**src/rtl/request_tracker_pkg.sv**
```systemverilog
// Shared constants and types for the request tracker and the downstream
// next-state controllers.
package request_tracker_pkg;

  localparam int NUM_FLOORS_DEF = 3;
  localparam int FLOOR_W_DEF    = 2;

  // Bit positions inside a relative request vector.
  localparam int REL_HERE  = 0;
  localparam int REL_ABOVE = 1;
  localparam int REL_BELOW = 2;
  localparam int REL_W     = 3;

  typedef logic [REL_W-1:0] rel_vec_t;

  typedef enum logic [1:0] {
    DIR_STOP = 2'b00,
    DIR_UP   = 2'b01,
    DIR_DOWN = 2'b10
  } dir_t;

  function automatic logic floor_valid(input int floor_idx, input int num_floors);
    return (floor_idx < num_floors);
  endfunction

endpackage

```
**src/rtl/request_tracker_if.sv**
```systemverilog
// Button/position inputs and latched/relative request outputs of the tracker.
interface request_tracker_if
  import request_tracker_pkg::*;
#(
  parameter int NUM_FLOORS = NUM_FLOORS_DEF,
  parameter int FLOOR_W    = FLOOR_W_DEF
) ();

  logic [NUM_FLOORS-1:0] press_up;
  logic [NUM_FLOORS-1:0] press_down;
  logic [NUM_FLOORS-1:0] press_in;
  logic [FLOOR_W-1:0]    floor_cur;
  logic                  at_floor;
  logic                  door_open;

  logic [NUM_FLOORS-1:0] req_up;
  logic [NUM_FLOORS-1:0] req_down;
  logic [NUM_FLOORS-1:0] req_in;
  rel_vec_t              button_up;
  rel_vec_t              button_down;
  rel_vec_t              button_in;
  logic                  pending;

  modport master (
    output press_up, press_down, press_in, floor_cur, at_floor, door_open,
    input  req_up, req_down, req_in, button_up, button_down, button_in, pending
  );

  modport slave (
    input  press_up, press_down, press_in, floor_cur, at_floor, door_open,
    output req_up, req_down, req_in, button_up, button_down, button_in, pending
  );

endinterface

```
**src/rtl/request_tracker_relativizer.sv**
```systemverilog
// Maps an absolute per-floor request vector onto [here, above, below] relative
// to the car's floor; an out-of-range floor yields an all-zero view.
module request_relativizer
  import request_tracker_pkg::*;
#(
  parameter int NUM_FLOORS = NUM_FLOORS_DEF,
  parameter int FLOOR_W    = FLOOR_W_DEF
) (
  input  logic [NUM_FLOORS-1:0] req,
  input  logic [FLOOR_W-1:0]    floor_cur,
  output rel_vec_t              rel
);

  always_comb begin
    rel = '0;
    if (floor_valid(int'(floor_cur), NUM_FLOORS)) begin
      for (int f = 0; f < NUM_FLOORS; f++) begin
        if (f == int'(floor_cur)) begin
          rel[REL_HERE] = rel[REL_HERE] | req[f];
        end else if (f > int'(floor_cur)) begin
          rel[REL_ABOVE] = rel[REL_ABOVE] | req[f];
        end else begin
          rel[REL_BELOW] = rel[REL_BELOW] | req[f];
        end
      end
    end
  end

endmodule

```
**src/rtl/request_tracker.sv**
```systemverilog
// Latches hall/car requests per floor, clears them when served at an open door,
// and publishes registered relative views for the next-state controllers.
module request_tracker
  import request_tracker_pkg::*;
#(
  parameter int NUM_FLOORS = NUM_FLOORS_DEF,
  parameter int FLOOR_W    = FLOOR_W_DEF
) (
  input  logic               clk,
  input  logic               reset,
  request_tracker_if.slave   bus
);

  // No hall-up button on the top floor, no hall-down button on the bottom one.
  localparam logic [NUM_FLOORS-1:0] UP_MASK   = {1'b0, {(NUM_FLOORS-1){1'b1}}};
  localparam logic [NUM_FLOORS-1:0] DOWN_MASK = {{(NUM_FLOORS-1){1'b1}}, 1'b0};

  logic                  serve;
  logic [NUM_FLOORS-1:0] clear_mask;
  logic [NUM_FLOORS-1:0] nxt_up;
  logic [NUM_FLOORS-1:0] nxt_down;
  logic [NUM_FLOORS-1:0] nxt_in;
  rel_vec_t              rel_up;
  rel_vec_t              rel_down;
  rel_vec_t              rel_in;

  logic [NUM_FLOORS-1:0] req_up_p0;
  logic [NUM_FLOORS-1:0] req_down_p0;
  logic [NUM_FLOORS-1:0] req_in_p0;
  rel_vec_t              button_up_p0;
  rel_vec_t              button_down_p0;
  rel_vec_t              button_in_p0;
  logic                  pending_p0;

  // Clear outranks a simultaneous press: a press at the open door is already served.
  always_comb begin
    serve      = bus.door_open & bus.at_floor &
                 floor_valid(int'(bus.floor_cur), NUM_FLOORS);
    clear_mask = '0;
    for (int f = 0; f < NUM_FLOORS; f++) begin
      if (serve && (f == int'(bus.floor_cur))) begin
        clear_mask[f] = 1'b1;
      end
    end
    nxt_up   = (req_up_p0   | bus.press_up)   & ~clear_mask & UP_MASK;
    nxt_down = (req_down_p0 | bus.press_down) & ~clear_mask & DOWN_MASK;
    nxt_in   = (req_in_p0   | bus.press_in)   & ~clear_mask;
  end

  request_relativizer #(.NUM_FLOORS(NUM_FLOORS), .FLOOR_W(FLOOR_W)) u_rel_up (
    .req       (nxt_up),
    .floor_cur (bus.floor_cur),
    .rel       (rel_up)
  );

  request_relativizer #(.NUM_FLOORS(NUM_FLOORS), .FLOOR_W(FLOOR_W)) u_rel_down (
    .req       (nxt_down),
    .floor_cur (bus.floor_cur),
    .rel       (rel_down)
  );

  request_relativizer #(.NUM_FLOORS(NUM_FLOORS), .FLOOR_W(FLOOR_W)) u_rel_in (
    .req       (nxt_in),
    .floor_cur (bus.floor_cur),
    .rel       (rel_in)
  );

  // Stage p0: latched requests and their relative views.
  always_ff @(posedge clk or posedge reset) begin
    if (reset) begin
      req_up_p0      <= '0;
      req_down_p0    <= '0;
      req_in_p0      <= '0;
      button_up_p0   <= '0;
      button_down_p0 <= '0;
      button_in_p0   <= '0;
      pending_p0     <= 1'b0;
    end else begin
      req_up_p0      <= nxt_up;
      req_down_p0    <= nxt_down;
      req_in_p0      <= nxt_in;
      button_up_p0   <= rel_up;
      button_down_p0 <= rel_down;
      button_in_p0   <= rel_in;
      pending_p0     <= |{nxt_up, nxt_down, nxt_in};
    end
  end

  assign bus.req_up      = req_up_p0;
  assign bus.req_down    = req_down_p0;
  assign bus.req_in      = req_in_p0;
  assign bus.button_up   = button_up_p0;
  assign bus.button_down = button_down_p0;
  assign bus.button_in   = button_in_p0;
  assign bus.pending     = pending_p0;

endmodule

```
**src/flat_wrapper.sv**
```systemverilog
// flat-port wrapper written by rule: the top's interface ports become plain ports
module request_tracker_flat import request_tracker_pkg::*;
#(
  parameter int NUM_FLOORS = NUM_FLOORS_DEF,
  parameter int FLOOR_W    = FLOOR_W_DEF
)
  (clk, reset, bus_press_up, bus_press_down, bus_press_in, bus_floor_cur, bus_at_floor, bus_door_open, bus_req_up, bus_req_down, bus_req_in, bus_button_up, bus_button_down, bus_button_in, bus_pending);
  request_tracker_if #(.NUM_FLOORS(NUM_FLOORS), .FLOOR_W(FLOOR_W)) bus_i ();
  input  logic clk;
  input  logic reset;
  input wire logic [$bits(bus_i.press_up)-1:0] bus_press_up;
  input wire logic [$bits(bus_i.press_down)-1:0] bus_press_down;
  input wire logic [$bits(bus_i.press_in)-1:0] bus_press_in;
  input wire logic [$bits(bus_i.floor_cur)-1:0] bus_floor_cur;
  input wire logic [$bits(bus_i.at_floor)-1:0] bus_at_floor;
  input wire logic [$bits(bus_i.door_open)-1:0] bus_door_open;
  output wire logic [$bits(bus_i.req_up)-1:0] bus_req_up;
  output wire logic [$bits(bus_i.req_down)-1:0] bus_req_down;
  output wire logic [$bits(bus_i.req_in)-1:0] bus_req_in;
  output wire logic [$bits(bus_i.button_up)-1:0] bus_button_up;
  output wire logic [$bits(bus_i.button_down)-1:0] bus_button_down;
  output wire logic [$bits(bus_i.button_in)-1:0] bus_button_in;
  output wire logic [$bits(bus_i.pending)-1:0] bus_pending;
  assign bus_i.press_up = bus_press_up;
  assign bus_i.press_down = bus_press_down;
  assign bus_i.press_in = bus_press_in;
  assign bus_i.floor_cur = bus_floor_cur;
  assign bus_i.at_floor = bus_at_floor;
  assign bus_i.door_open = bus_door_open;
  assign bus_req_up = bus_i.req_up;
  assign bus_req_down = bus_i.req_down;
  assign bus_req_in = bus_i.req_in;
  assign bus_button_up = bus_i.button_up;
  assign bus_button_down = bus_i.button_down;
  assign bus_button_in = bus_i.button_in;
  assign bus_pending = bus_i.pending;
  request_tracker #(.NUM_FLOORS(NUM_FLOORS), .FLOOR_W(FLOOR_W)) u_core (.clk(clk), .reset(reset), .bus(bus_i));
endmodule
```
**config.mk**
```make
export PLATFORM = asap7
export DESIGN_NAME = request_tracker_flat
export DESIGN_NICKNAME = d
export VERILOG_FILES = /design/src/rtl/request_tracker_pkg.sv /design/src/rtl/request_tracker_if.sv /design/src/rtl/request_tracker_relativizer.sv /design/src/rtl/request_tracker.sv /design/src/flat_wrapper.sv
export SDC_FILE = /design/constraint.sdc
export NUM_CORES = 1
export LEC_CHECK = 0
export ABC_AREA = 0
export CAP_MARGIN = 25
export CORE_UTILIZATION = 63
export CORNER = BC
export CTS_BUF_LIST = BUFx4_ASAP7_75t_R BUFx8_ASAP7_75t_R
export DETAILED_ROUTE_END_ITERATION = 8
export DONT_BUFFER_PORTS = 1
export PLACE_DENSITY = 0.81
export SYNTH_ARGS = -nofsm -noshare
export SYNTH_HDL_FRONTEND = slang
export SYNTH_SLANG_ARGS = --single-unit
```
**constraint.sdc**
```tcl
# times in ps, capacitances in fF
create_clock -name clk -period 170 [get_ports clk]
set_clock_uncertainty 10 [all_clocks]
set_input_delay 0 -clock clk [delete_from_list [all_inputs] [get_ports clk]]
set_output_delay 0 -clock clk [all_outputs]
set_load 5 [all_outputs]
```
==> results of run 1 <==
-- per-stage QoR --
stage          cells  instance area (um^2)  hold WS [ps]  worst slack [ps]
2_1_floorplan    102                  12.7         -7.76              32.9
3_3_place_gp     130                  13.4         -13.0              39.0
3_5_place_dp     130                  13.4         -12.7              37.5
-- kinds of logic after synthesis --
group                     after synthesis  share of synthesized area (%)
buffers and inverters                  30                           12.8
AOI/OAI and AO/OA                      18                           16.8
DFF                                    17                           54.0
and+or+nand+nor                        17                           14.3
other                                   2                          0.733
xor gates and xnor gates                1                           1.34
-- cell usage after synthesis --
cell / n
NAND2x1: 3
NOR2x1: 1
OR2x2: 1
AND2x4: 1
INVx1: 25
AO22x1: 1
INVx3: 2
AO32x1: 3
AOI22x1: 1
AO21x1: 2
AND2x2: 6
NOR2x2: 1
TIEHIx1: 1
BUFx6f: 1
BUFx2: 2
XOR2x2: 1
TIELOx1: 1
DFFASRHQNx1: 17
AO221x1: 2
OA21x2: 9
NAND3x1: 1
OR5x1: 1
OR3x1: 2
==> qor.csv, run 1 <==
metric,value,unit
outcome,stopped before the end,
Failed at,clock tree synthesis,
Halt Reason,"[ERROR DPL-0038] Utilization greater than 100%, impossible to legalize",
Clock Path Buffers,2,
Detailed Place HPWL,160,um
chip width,6.35,um
YS warnings,1,
Die Span Y,6.35,um
# hold bufs at CTS,54,
CTS Buf Count,3,
Post-Syn Instances,85,
PortBufs,0,
Seq cells post-synth,17,
GP Congestion,0.499,
Synth area leader,DFFASRHQNx1,
Ports,34,
post-CTS setup buffer count,0,
Initial Utilization,68.2,%
Synth cell types,23,
H-tree depth,1,
CTS sink count,17,
"top cells by area, synth","DFFASRHQNx1 (54%), INVx1 (9.2%), OA21x2 (7.7%), AND2x2 (4.4%), AO32x1 (2.9%)",
root buffer cell,BUFx4,
CTS-repair resized insts,0,
syn avg cell area,0.140,um^2
Netlist Area Pre-Place,11.9,um^2
sequential cell area fraction in the yosys report,54.0,%
# rows,15,
share of the synthesized area in the top cell type,54.0,%
==> run 2, diff against run 1 <==
Settings changed: CORE_AREA set to 1 1 9.1 9.3, CORE_UTILIZATION 63 to unset, CTS_BUF_LIST BUFx4_ASAP7_75t_R BUFx8_ASAP7_75t_R to unset, DIE_AREA set to 0 0 10.1 10.3, PLACE_DENSITY 0.81 to unset, PLACE_DENSITY_LB_ADDON set to 0.15.
==> qor.csv, run 2 <==
metric,value,unit,change
outcome,"complete, no violations",,was stopped before the end
max cap viols,0,,
Routed wire per std cell,1.32,um,
Ports,34,,unchanged
syn avg cell area,0.140,um^2,unchanged
Post-Syn Instances,85,,unchanged
Switch Pwr,0.107,mW,
combinational power share,27.2,%,
drt drc,0,,
"Setup violations, final",0,,
relative slew slack,82.5,%,
Slew @ Worst Pin,55.9,ps,
H-tree depth,1,,unchanged
vias in the first global route,964,,
gr usage total,3.56,%,
clock latency on the worst-skew pair,33,ps,
nature of the critical path endpoint,register,,
# rows,30,,was 15
pwr dens,19000,nW/um^2,
RSZ-0062 raised after global routing,false,,
"Async S/R FF share, synth",100,%,unchanged
period utilisation layout,95.8,%,
Clock Path Buffers,2,,unchanged
"Area growth, synth to finish",53.0,%,
TritonCTS clock tree,done,,
"commonest non-fill, non-tap cell in the layout",BUFx2,,
kind of critical path,register to register,,
Die Span Y,10.3,um,was 6.35 um
ratio of cells with drive above 1 in the final layout,49.0,%,
sequential cell area fraction in the yosys report,54.0,%,unchanged
Int Power,0.240,mW,
f_max,6140,MHz,
Clock Pin Slew Worst Setup and Hold Paths,22,ps,
Initial Utilization,18.3,%,was 68.2%
Worst Setup Start Kind,register,,
switch share,30.9,%,
Critical Path RT,183,ps,
minimum clock period,163,ps,
# diodes,0,,
share of power burned in registers,40.2,%,
Detailed Place HPWL,215,um,was 160 um
CTS sink count,17,,unchanged
root buffer cell,BUFx2,,was BUFx4
GP Congestion,0.480,,was 0.499
Critical Path AT,176,ps,
crit path max fanout,4,,
Final Max Tran Viols,0,,
final wirelength,282,um,
"Top FF cell, synth",DFFASRHQNx1,,unchanged
routed vias/inst,4.32,,
via count,921,,
Netlist Area Pre-Place,11.9,um^2,unchanged
top-count cell post-synth,INVx1,,unchanged
peak supply drop,3000,uV,
post-layout util,28.0,%,
worst hold path class,primary input to register,,
pin count of the biggest net entering global routing,18,,
PortBufs,0,,unchanged
Commonest cells post-synth,"INVx1 (25), DFFASRHQNx1 (17), OA21x2 (9), AND2x2 (6)",,unchanged
Clk pwr share,32.5,%,
Initial DRT Pass Iterations,2,,
Synth area leader,DFFASRHQNx1,,unchanged
Die Footprint,104,um^2,
YS warnings,1,,unchanged
share of the synthesized area in the top cell type,54.0,%,unchanged
GRT Residual Overflow,0,,
Layout Nets,169,,
Routed Antenna Nets,0,,
first-pass GRT wire length,461,um,
Leakage Power,8.75,nW,
Setup TNS,0,ps,
core area,65.2,um^2,
Synth cell types,23,,unchanged
1st-iter DRT viols,23,,
Layout fillers,353,,
Final Hold Viols,0,,
CTS Buf Count,3,,unchanged
most frequent cells in the layout,"BUFx2 (51), INVx1 (25), DFFASRHQNx1 (17), TIEHIx1 (17), OA21x2 (9)",,
"top cells by area, synth","DFFASRHQNx1 (54%), INVx1 (9.2%), OA21x2 (7.7%), AND2x2 (4.4%), AO32x1 (2.9%)",,unchanged
chip width,10.1,um,was 6.35 um
Seq cells post-synth,17,,unchanged
[run 2: kinds of logic after synthesis]
logic type	Yosys count	share of synthesized area, %
AOI/OAI and AO/OA	18	16.8
xor gates and xnor gates	1	1.34
buffers and inverters	30	12.8
DFF	17	54.0
other	2	0.733
and+or+nand+nor	17	14.3
[run 2: power groups by stage]
stage / Clock (mW) / Combinational [mW] / Sequential, mW
after floorplan: 0 / 0.0619 / 0.143
after global placement: 0 / 0.0652 / 0.144
after detailed placement: 0 / 0.0652 / 0.144
after CTS: 0.117 / 0.0956 / 0.140
after global routing: 0.121 / 0.0995 / 0.141
final: 0.113 / 0.0946 / 0.140
[run 2: path summary, 6_finish.rpt]
| check | slack (ps) | depth (start not counted) | start | to |
|---|---|---|---|---|
| setup / recovery | 7 | 6 | u_core.bus.req_in[2]$_DFF_PP0_ | u_core.bus.button_in[1]$_DFF_PP0_ |
| hold / removal | 1 | 4 | bus_floor_cur[0] | u_core.bus.req_in[2]$_DFF_PP0_ |
| setup reg to reg | 7 | 6 | u_core.bus.req_in[2]$_DFF_PP0_ | u_core.bus.button_in[1]$_DFF_PP0_ |
| hold reg to reg | 43 | 2 | u_core.bus.req_in[0]$_DFF_PP0_ | u_core.bus.req_in[0]$_DFF_PP0_ |
| max in group asynchronous | 134 | 5 | reset | u_core.bus.button_up[1]$_DFF_PP0_ |
| min in group asynchronous | 2 | 5 | reset | u_core.bus.button_down[2]$_DFF_PP0_ |
[run 2: cell type report]
type	instances	area [um^2]	share of cell area (%)
Multi-Input combinational cell	36	3.88	21.2
Clock buffer	4	0.452	2.47
Tap cell	60	1.75	9.58
Timing Repair Buffer	50	3.67	20.1
Tie cell	19	0.831	4.55
Inverter	27	1.24	6.78
Sequential cell	17	6.44	35.3
[run 2: what timing repair did]
item / in CTS / in global routing
gates resized for setup: 0 / 0
hold buffers: 48 / 0
hold endpoints to repair: 34 / 0
setup buffers: 0 / 0
[run 2: metrics by stage]
step                area, um^2  setup WS (ps)  hold WS [ps]  total power [mW]  std cells
global placement          14.3           36.5         -13.4             0.209        161
global route              18.3           2.66          1.11             0.361        213
finish                    18.3           7.21          1.37             0.347        213
detailed placement        14.3           34.1         -13.0             0.209        161
floorplan                 12.7           32.9         -7.76             0.205        102
CTS                       18.3           6.26         0.983             0.353        213
[run 2: worst max-delay path, stage by stage (launching register included)]
cell and delay, ps:
DFFASRHQNx1 41, INVx1 22, OA21x2 23, BUFx2 12
BUFx2 15, OA21x2 16, BUFx2 12
[run 2: per-layer routing]
| metal | global-route usage (%) | wire length (um) | part of all wire, % | up-vias |
|---|---|---|---|---|
| M1 | - | - | - | 375 |
| M4 | 1.83 | 25 | 8.9 | 18 |
| M5 | 1.67 | 17 | 6.0 | 0 |
| M2 | 7.48 | 113 | 40 | 483 |
| M7 | 0 | 0 | 0 | - |
| M3 | 6.58 | 125 | 44 | 45 |
| M6 | 0 | 0 | 0 | 0 |
(Power assumes the default switching activity.)
==> run 3, diff against run 2 <==
Settings changed: SYNTH_HIERARCHICAL set to 1, SYNTH_MINIMUM_KEEP_SIZE set to 0.
==> qor.csv, run 3 <==
metric,value,unit,change
YS warnings,36,,was 1
"Buf+Inv Stages, Crit Path",3,,was 4
clock latency on the worst-skew pair,33,ps,about the same
PortBufs,0,,unchanged
relative slew slack,82.7,%,was 82.5%
Netlist Area Pre-Place,11.8,um^2,was 11.9 um^2
final wirelength,280,um,was 282 um
first-pass GRT wire length,459,um,was 461 um
Post-DP Area,14.9,um^2,was 14.3 um^2
CTS Buf Count,3,,unchanged
RR Endpoint,u_core/bus.button_up[2]$_DFF_PP0_,,was u_core.bus.button_in[1]$_DFF_PP0_
TritonCTS clock tree,done,,unchanged
GRT Residual Overflow,0,,unchanged
Slew @ Worst Pin,55.4,ps,was 55.9 ps
peak supply drop,2890,uV,was 3000 uV
Synth area leader,DFFASRHQNx1,,unchanged
Die Span Y,10.3,um,unchanged
CTS-repair resized insts,0,,unchanged
Die Footprint,104,um^2,unchanged
period utilisation layout,94.4,%,was 95.8%
# hold bufs at CTS,40,,was 48
sequential cell area fraction in the yosys report,54.7,%,was 54.0%
vias in the first global route,1014,,was 964
Routed Antenna Nets,0,,unchanged
worst hold path class,primary input to register,,unchanged
share of the synthesized area in the top cell type,54.7,%,was 54.0%
routed vias/inst,4.45,,was 4.32
Clock Pin Slew Worst Setup and Hold Paths,22,ps,about the same
"Cell Chain, Critical Path",INVx1 > OR2x2 > BUFx2 > AND2x2 > OA21x2 > AO21x1 > BUFx2,,was INVx1 > OA21x2 > BUFx2 > BUFx2 > OA21x2 > BUFx2
Initial DRT Pass Iterations,2,,unchanged
top-count cell post-synth,INVx1,,unchanged
kind of critical path,register to register,,unchanged
# rows,30,,unchanged
Commonest cells post-synth,"INVx1 (24), DFFASRHQNx1 (17), AO21x1 (9), OA21x2 (9), AND2x2 (7)",,"was INVx1 (25), DFFASRHQNx1 (17), OA21x2 (9), AND2x2 (6)"
RSZ-0062 raised after global routing,false,,unchanged
Leakage Power,8.77,nW,was 8.75 nW
Setup TNS,0,ps,unchanged
pwr dens,17200,nW/um^2,was 19000 nW/um^2
"Area growth, synth to finish",53.5,%,was 53.0%
core area,65.2,um^2,unchanged
GP Congestion,0.482,,was 0.480
"Top FF cell, synth",DFFASRHQNx1,,unchanged
Ports,34,,unchanged
f_max,6230,MHz,was 6140 MHz
1st-iter DRT viols,16,,was 23
Routed wire per std cell,1.28,um,was 1.32 um
GR Layer Usage M2,7.33,%,was 7.48%
chip width,10.1,um,unchanged
HP Start,bus_at_floor,,was bus_floor_cur[0]
"commonest non-fill, non-tap cell in the layout",BUFx2,,unchanged
via count,974,,was 921
worst hold slack,1.74,ps,was 1.37 ps
Critical Path RT,182,ps,was 183 ps
root buffer cell,BUFx2,,unchanged
Detailed Place HPWL,200,um,was 215 um
Initial Utilization,18.1,%,was 18.3%
Crit Reg-Reg Startpoint,u_core/bus.req_up[1]$_DFF_PP0_,,was u_core.bus.req_in[2]$_DFF_PP0_
gr usage total,3.56,%,about the same
"slowest stage delay, CP",41,ps,about the same
pin count of the biggest net entering global routing,18,,unchanged
Worst Setup Start Kind,register,,unchanged
GRT busiest layer,M2,,unchanged
Critical Path AT,173,ps,was 176 ps
ratio of cells with drive above 1 in the final layout,45.3,%,was 49.0%
GR M4 Demand/Resource,1.99,%,was 1.83%
Final Hold Viols,0,,unchanged
Post-Syn Instances,89,,was 85
Clock Path Buffers,2,,unchanged
Synth cell types,17,,was 23
"Async S/R FF share, synth",100,%,unchanged
dpl cells,175,,was 161
R2R depth,7,,was 6
r2r setup slk,9,ps,was 7 ps
hold path endpoint,u_core/bus.req_down[2]$_DFF_PP0_,,was u_core.bus.req_in[2]$_DFF_PP0_
drt drc,0,,unchanged
max cap viols,0,,unchanged
H-tree depth,1,,unchanged
nature of the critical path endpoint,register,,unchanged
"top cells by area, synth","DFFASRHQNx1 (55%), INVx1 (8.9%), OA21x2 (7.8%), AO21x1 (6.7%), AND2x2 (5.2%)",,"was DFFASRHQNx1 (54%), INVx1 (9.2%), OA21x2 (7.7%), AND2x2 (4.4%), AO32x1 (2.9%)"
post-CTS setup buffer count,0,,unchanged
Slowest cell on crit path,DFFASRHQNx1,,unchanged
minimum clock period,161,ps,was 163 ps
# diodes,0,,unchanged
CTS sink count,17,,unchanged
worst hold path depth,4,,unchanged
outcome,"complete, no violations",,unchanged
"delay-heaviest family, CP",flip-flops,,was buffers and inverters
Final Max Tran Viols,0,,unchanged
"most used cell, CP",BUFx2,,unchanged
most frequent cells in the layout,"BUFx2 (44), INVx1 (24), DFFASRHQNx1 (17), TIEHIx1 (17)",,"was BUFx2 (51), INVx1 (25), DFFASRHQNx1 (17), TIEHIx1 (17), OA21x2 (9)"
crit path max fanout,4,,unchanged
Layout Nets,175,,was 169
"non-filler cells, final",219,,was 213
Seq cells post-synth,17,,unchanged
syn avg cell area,0.132,um^2,was 0.140 um^2
"Setup violations, final",0,,unchanged
M3 Use GR,6.70,%,was 6.58%
post-route cell area,18.1,um^2,was 18.3 um^2
==> run 3: changes by cell type after synthesis, sizes merged, moves of 2 or more <==
cell   previous run  this run
AO21              2        12
AO221             2         0
NAND2             3         1
AND3              0         6
AO32              3         0
NOR2              2         0
==> run 3: cell type report <==
| cell class | instances | area, um^2 |
|---|---|---|
| multi-input cells | 42 | 3.94 |
| inverters | 26 | 1.17 |
| tie cells | 24 | 1.05 |
| flip-flops and latches | 17 | 6.44 |
| well taps | 60 | 1.75 |
| fillers | 336 | 47.1 |
| repair buffers | 46 | 3.44 |
| clock buffers | 4 | 0.292 |
==> run 3: where the power goes <==
| part | switching [mW] | total (mW) | leakage, nW | internal, mW |
|---|---|---|---|---|
| combinational | 0.0536 | 0.0940 | 6.51 | 0.0404 |
| clock | 0.0463 | 0.0778 | 0.174 | 0.0315 |
| sequential | 0.00325 | 0.139 | 2.08 | 0.136 |
| total | 0.103 | 0.311 | 8.77 | 0.208 |
==> run 3: kinds of logic after synthesis <==
| group | share of synthesized area (%) |
|---|---|
| flops | 54.7 |
| compound gates | 18.2 |
| simple gates | 15.2 |
| buf+inv | 11.1 |
| other cells | 0.743 |
==> run 3: per-stage QoR <==
stage	worst slack (ps)	utilization (%)	total power [mW]
after floorplan	21.9	-	0.204
after global placement	24.0	22.8	0.213
after detailed placement	24.0	22.8	0.213
after CTS	10.3	27.7	0.315
after global routing	6.33	27.7	0.322
final	9.46	27.7	0.311
==> run 3: routing by layer <==
layer  vias to the layer above  routed length [um]  share of wire (%)
M4                          17                  25                8.9
M2                         515                 112                 40
M7                           -                   0                  0
M5                           0                  16                5.7
M3                          53                 126                 45
M6                           0                   0                  0
M1                         389                   -                  -
==> run 3: worst max path at each step <==
stage / startpoint / to / slack (ps) / depth (start not counted)
final: u_core/bus.req_up[1]$_DFF_PP0_ / u_core/bus.button_up[2]$_DFF_PP0_ / 9 / 7
after global routing: u_core/bus.req_up[1]$_DFF_PP0_ / u_core/bus.button_up[2]$_DFF_PP0_ / 6 / 7
after CTS: u_core/bus.req_up[1]$_DFF_PP0_ / u_core/bus.button_up[2]$_DFF_PP0_ / 10 / 7
after detailed placement: u_core/bus.req_in[2]$_DFF_PP0_ / u_core/bus.pending$_DFF_PP0_ / 24 / 4
after global placement: u_core/bus.req_in[2]$_DFF_PP0_ / u_core/bus.pending$_DFF_PP0_ / 24 / 4
after floorplan: u_core/bus.req_up[1]$_DFF_PP0_ / u_core/bus.button_up[0]$_DFF_PP0_ / 22 / 5
==> run 3: tightest hold or removal path, cell delays in order <==
cell and delay [ps]:
NAND2x1 6, OR3x1 24, OA21x2 14, BUFx2 13
==> run 4, diff against run 3 <==
Settings changed: RECOVER_POWER set to 50.
==> qor.csv, run 4 (synthesized netlist as in run 3, its figures left out) <==
metric,value,unit,change
"Area growth, synth to finish",53.3,%,was 53.5%
wire length on M4,25,um,unchanged
Slowest cell on crit path,DFFASRHQNx1,,unchanged
crit path max fanout,4,,unchanged
Detailed Place HPWL,200,um,unchanged
"commonest non-fill, non-tap cell in the layout",BUFx2,,unchanged
f_max,6230,MHz,unchanged
Slew @ Worst Pin,55.4,ps,unchanged
Clock Pin Slew Worst Setup and Hold Paths,22,ps,about the same
RR Endpoint,u_core/bus.button_up[2]$_DFF_PP0_,,unchanged
HP Start,bus_at_floor,,unchanged
dpl cells,175,,unchanged
relative slew slack,82.7,%,unchanged
WL M3,126,um,unchanged
CTS Buf Count,3,,unchanged
root buffer cell,BUFx2,,unchanged
CTS sink count,17,,unchanged
GP Congestion,0.482,,unchanged
core area,65.2,um^2,unchanged
Critical Path RT,182,ps,about the same
Clock Path Buffers,2,,unchanged
Crit Reg-Reg Startpoint,u_core/bus.req_up[1]$_DFF_PP0_,,unchanged
Critical Path Stages,7,,unchanged
first-pass GRT wire length,459,um,unchanged
"Cell Chain, Critical Path",INVx1 > OR2x2 > BUFx2 > AND2x2 > OA21x2 > AO21x1 > BUFx2,,unchanged
"delay-heaviest family, CP",flip-flops,,unchanged
gr usage total,3.56,%,unchanged
clock latency on the worst-skew pair,33,ps,about the same
Layout Nets,175,,unchanged
ratio of cells with drive above 1 in the final layout,44.7,%,was 45.3%
Routed wire per std cell,1.28,um,unchanged
drt drc,0,,unchanged
Leakage Power,8.73,nW,was 8.77 nW
post-layout util,27.7,%,about the same
period utilisation layout,94.4,%,unchanged
vias in the first global route,1014,,unchanged
WL M2,112,um,unchanged
Ports,34,,unchanged
R2R depth,7,,unchanged
Worst Setup SP,u_core/bus.req_up[1]$_DFF_PP0_,,unchanged
outcome,"complete, no violations",,unchanged
Initial DRT Pass Iterations,2,,unchanged
peak supply drop,2890,uV,about the same
Initial Utilization,18.1,%,unchanged
# rows,30,,unchanged
Die Span Y,10.3,um,unchanged
Final Hold Viols,0,,unchanged
kind of critical path,register to register,,unchanged
pwr dens,17200,nW/um^2,about the same
Final Max Tran Viols,0,,unchanged
H-tree depth,1,,unchanged
minimum clock period,161,ps,unchanged
"Setup violations, final",0,,unchanged
most frequent cells in the layout,"BUFx2 (44), INVx1 (25), DFFASRHQNx1 (17), TIEHIx1 (17)",,"was BUFx2 (44), INVx1 (24), DFFASRHQNx1 (17), TIEHIx1 (17)"
Worst Setup Start Kind,register,,unchanged
1st-iter DRT viols,16,,unchanged
chip width,10.1,um,unchanged
worst hold path class,primary input to register,,unchanged
worst hold slack,1.74,ps,unchanged
"Buf+Inv Stages, Crit Path",3,,unchanged
via count,974,,unchanged
final wirelength,280,um,unchanged
"most used cell, CP",BUFx2,,unchanged
r2r setup slk,9,ps,about the same
PortBufs,0,,unchanged
Critical Path AT,173,ps,about the same
pin count of the biggest net entering global routing,18,,unchanged
# diodes,0,,unchanged
hold path endpoint,u_core/bus.req_down[2]$_DFF_PP0_,,unchanged
TritonCTS clock tree,done,,unchanged
RSZ-0062 raised after global routing,false,,unchanged
GRT Residual Overflow,0,,unchanged
max cap viols,0,,unchanged
Setup TNS,0,ps,unchanged
Die Footprint,104,um^2,unchanged
"non-filler cells, final",219,,unchanged
"slowest stage delay, CP",41,ps,about the same
nature of the critical path endpoint,register,,unchanged
routed vias/inst,4.45,,unchanged
worst hold path depth,4,,unchanged
Routed Antenna Nets,0,,unchanged
top layer in use,M5,,unchanged
run 4: worst register-to-register path, stage by stage, from the launching register on:
cell	delay, ps
DFFASRHQNx1	41
INVx1	10
OR2x2	17
BUFx2	12
AND2x2	17
OA21x2	18
AO21x1	13
BUFx2	12
run 4: metrics by stage:
step,cell area [um^2],worst slack (ps),power [mW]
floorplan,12.7,21.9,0.204
global placement,14.9,24.0,0.213
detailed placement,14.9,24.0,0.213
CTS,18.1,10.3,0.315
global route,18.1,6.33,0.322
finish,18.1,9.46,0.311
run 4: layout make-up:
| class | count | area (um^2) |
|---|---|---|
| Clock buffer | 4 | 0.292 |
| Fill cell | 334 | 47.1 |
| Inverter | 26 | 1.15 |
| Multi-Input combinational cell | 42 | 3.94 |
| Sequential cell | 17 | 6.44 |
| Tap cell | 60 | 1.75 |
| Tie cell | 24 | 1.05 |
| Timing Repair Buffer | 46 | 3.44 |
run 4: layer usage:
layer,track usage [%],vias to the layer above
M7,0,-
M6,0,0
M5,1.47,0
M4,1.99,17
M3,6.70,53
M2,7.33,515
M1,-,389
run 4: where the power goes:
part | switching, mW | leakage [nW] | internal, mW | total, mW
clock network | 0.0463 | 0.174 | 0.0315 | 0.0778
registers | 0.00313 | 2.08 | 0.136 | 0.139
logic | 0.0536 | 6.48 | 0.0403 | 0.0939
total | 0.103 | 8.73 | 0.208 | 0.311
run 4: what timing repair did:
| item | in CTS | in global routing |
|---|---|---|
| setup buffers | 0 | 0 |
| hold endpoints to repair | 34 | 0 |
| hold buffers | 40 | 0 |
| gates resized for setup | 0 | 0 |
run 4: worst max-delay path by stage:
stage                     slack, ps                                 to
after floorplan                  22  u_core/bus.button_up[0]$_DFF_PP0_
after detailed placement         24       u_core/bus.pending$_DFF_PP0_
final                             9  u_core/bus.button_up[2]$_DFF_PP0_
after global routing              6  u_core/bus.button_up[2]$_DFF_PP0_
after global placement           24       u_core/bus.pending$_DFF_PP0_
after CTS                        10  u_core/bus.button_up[2]$_DFF_PP0_
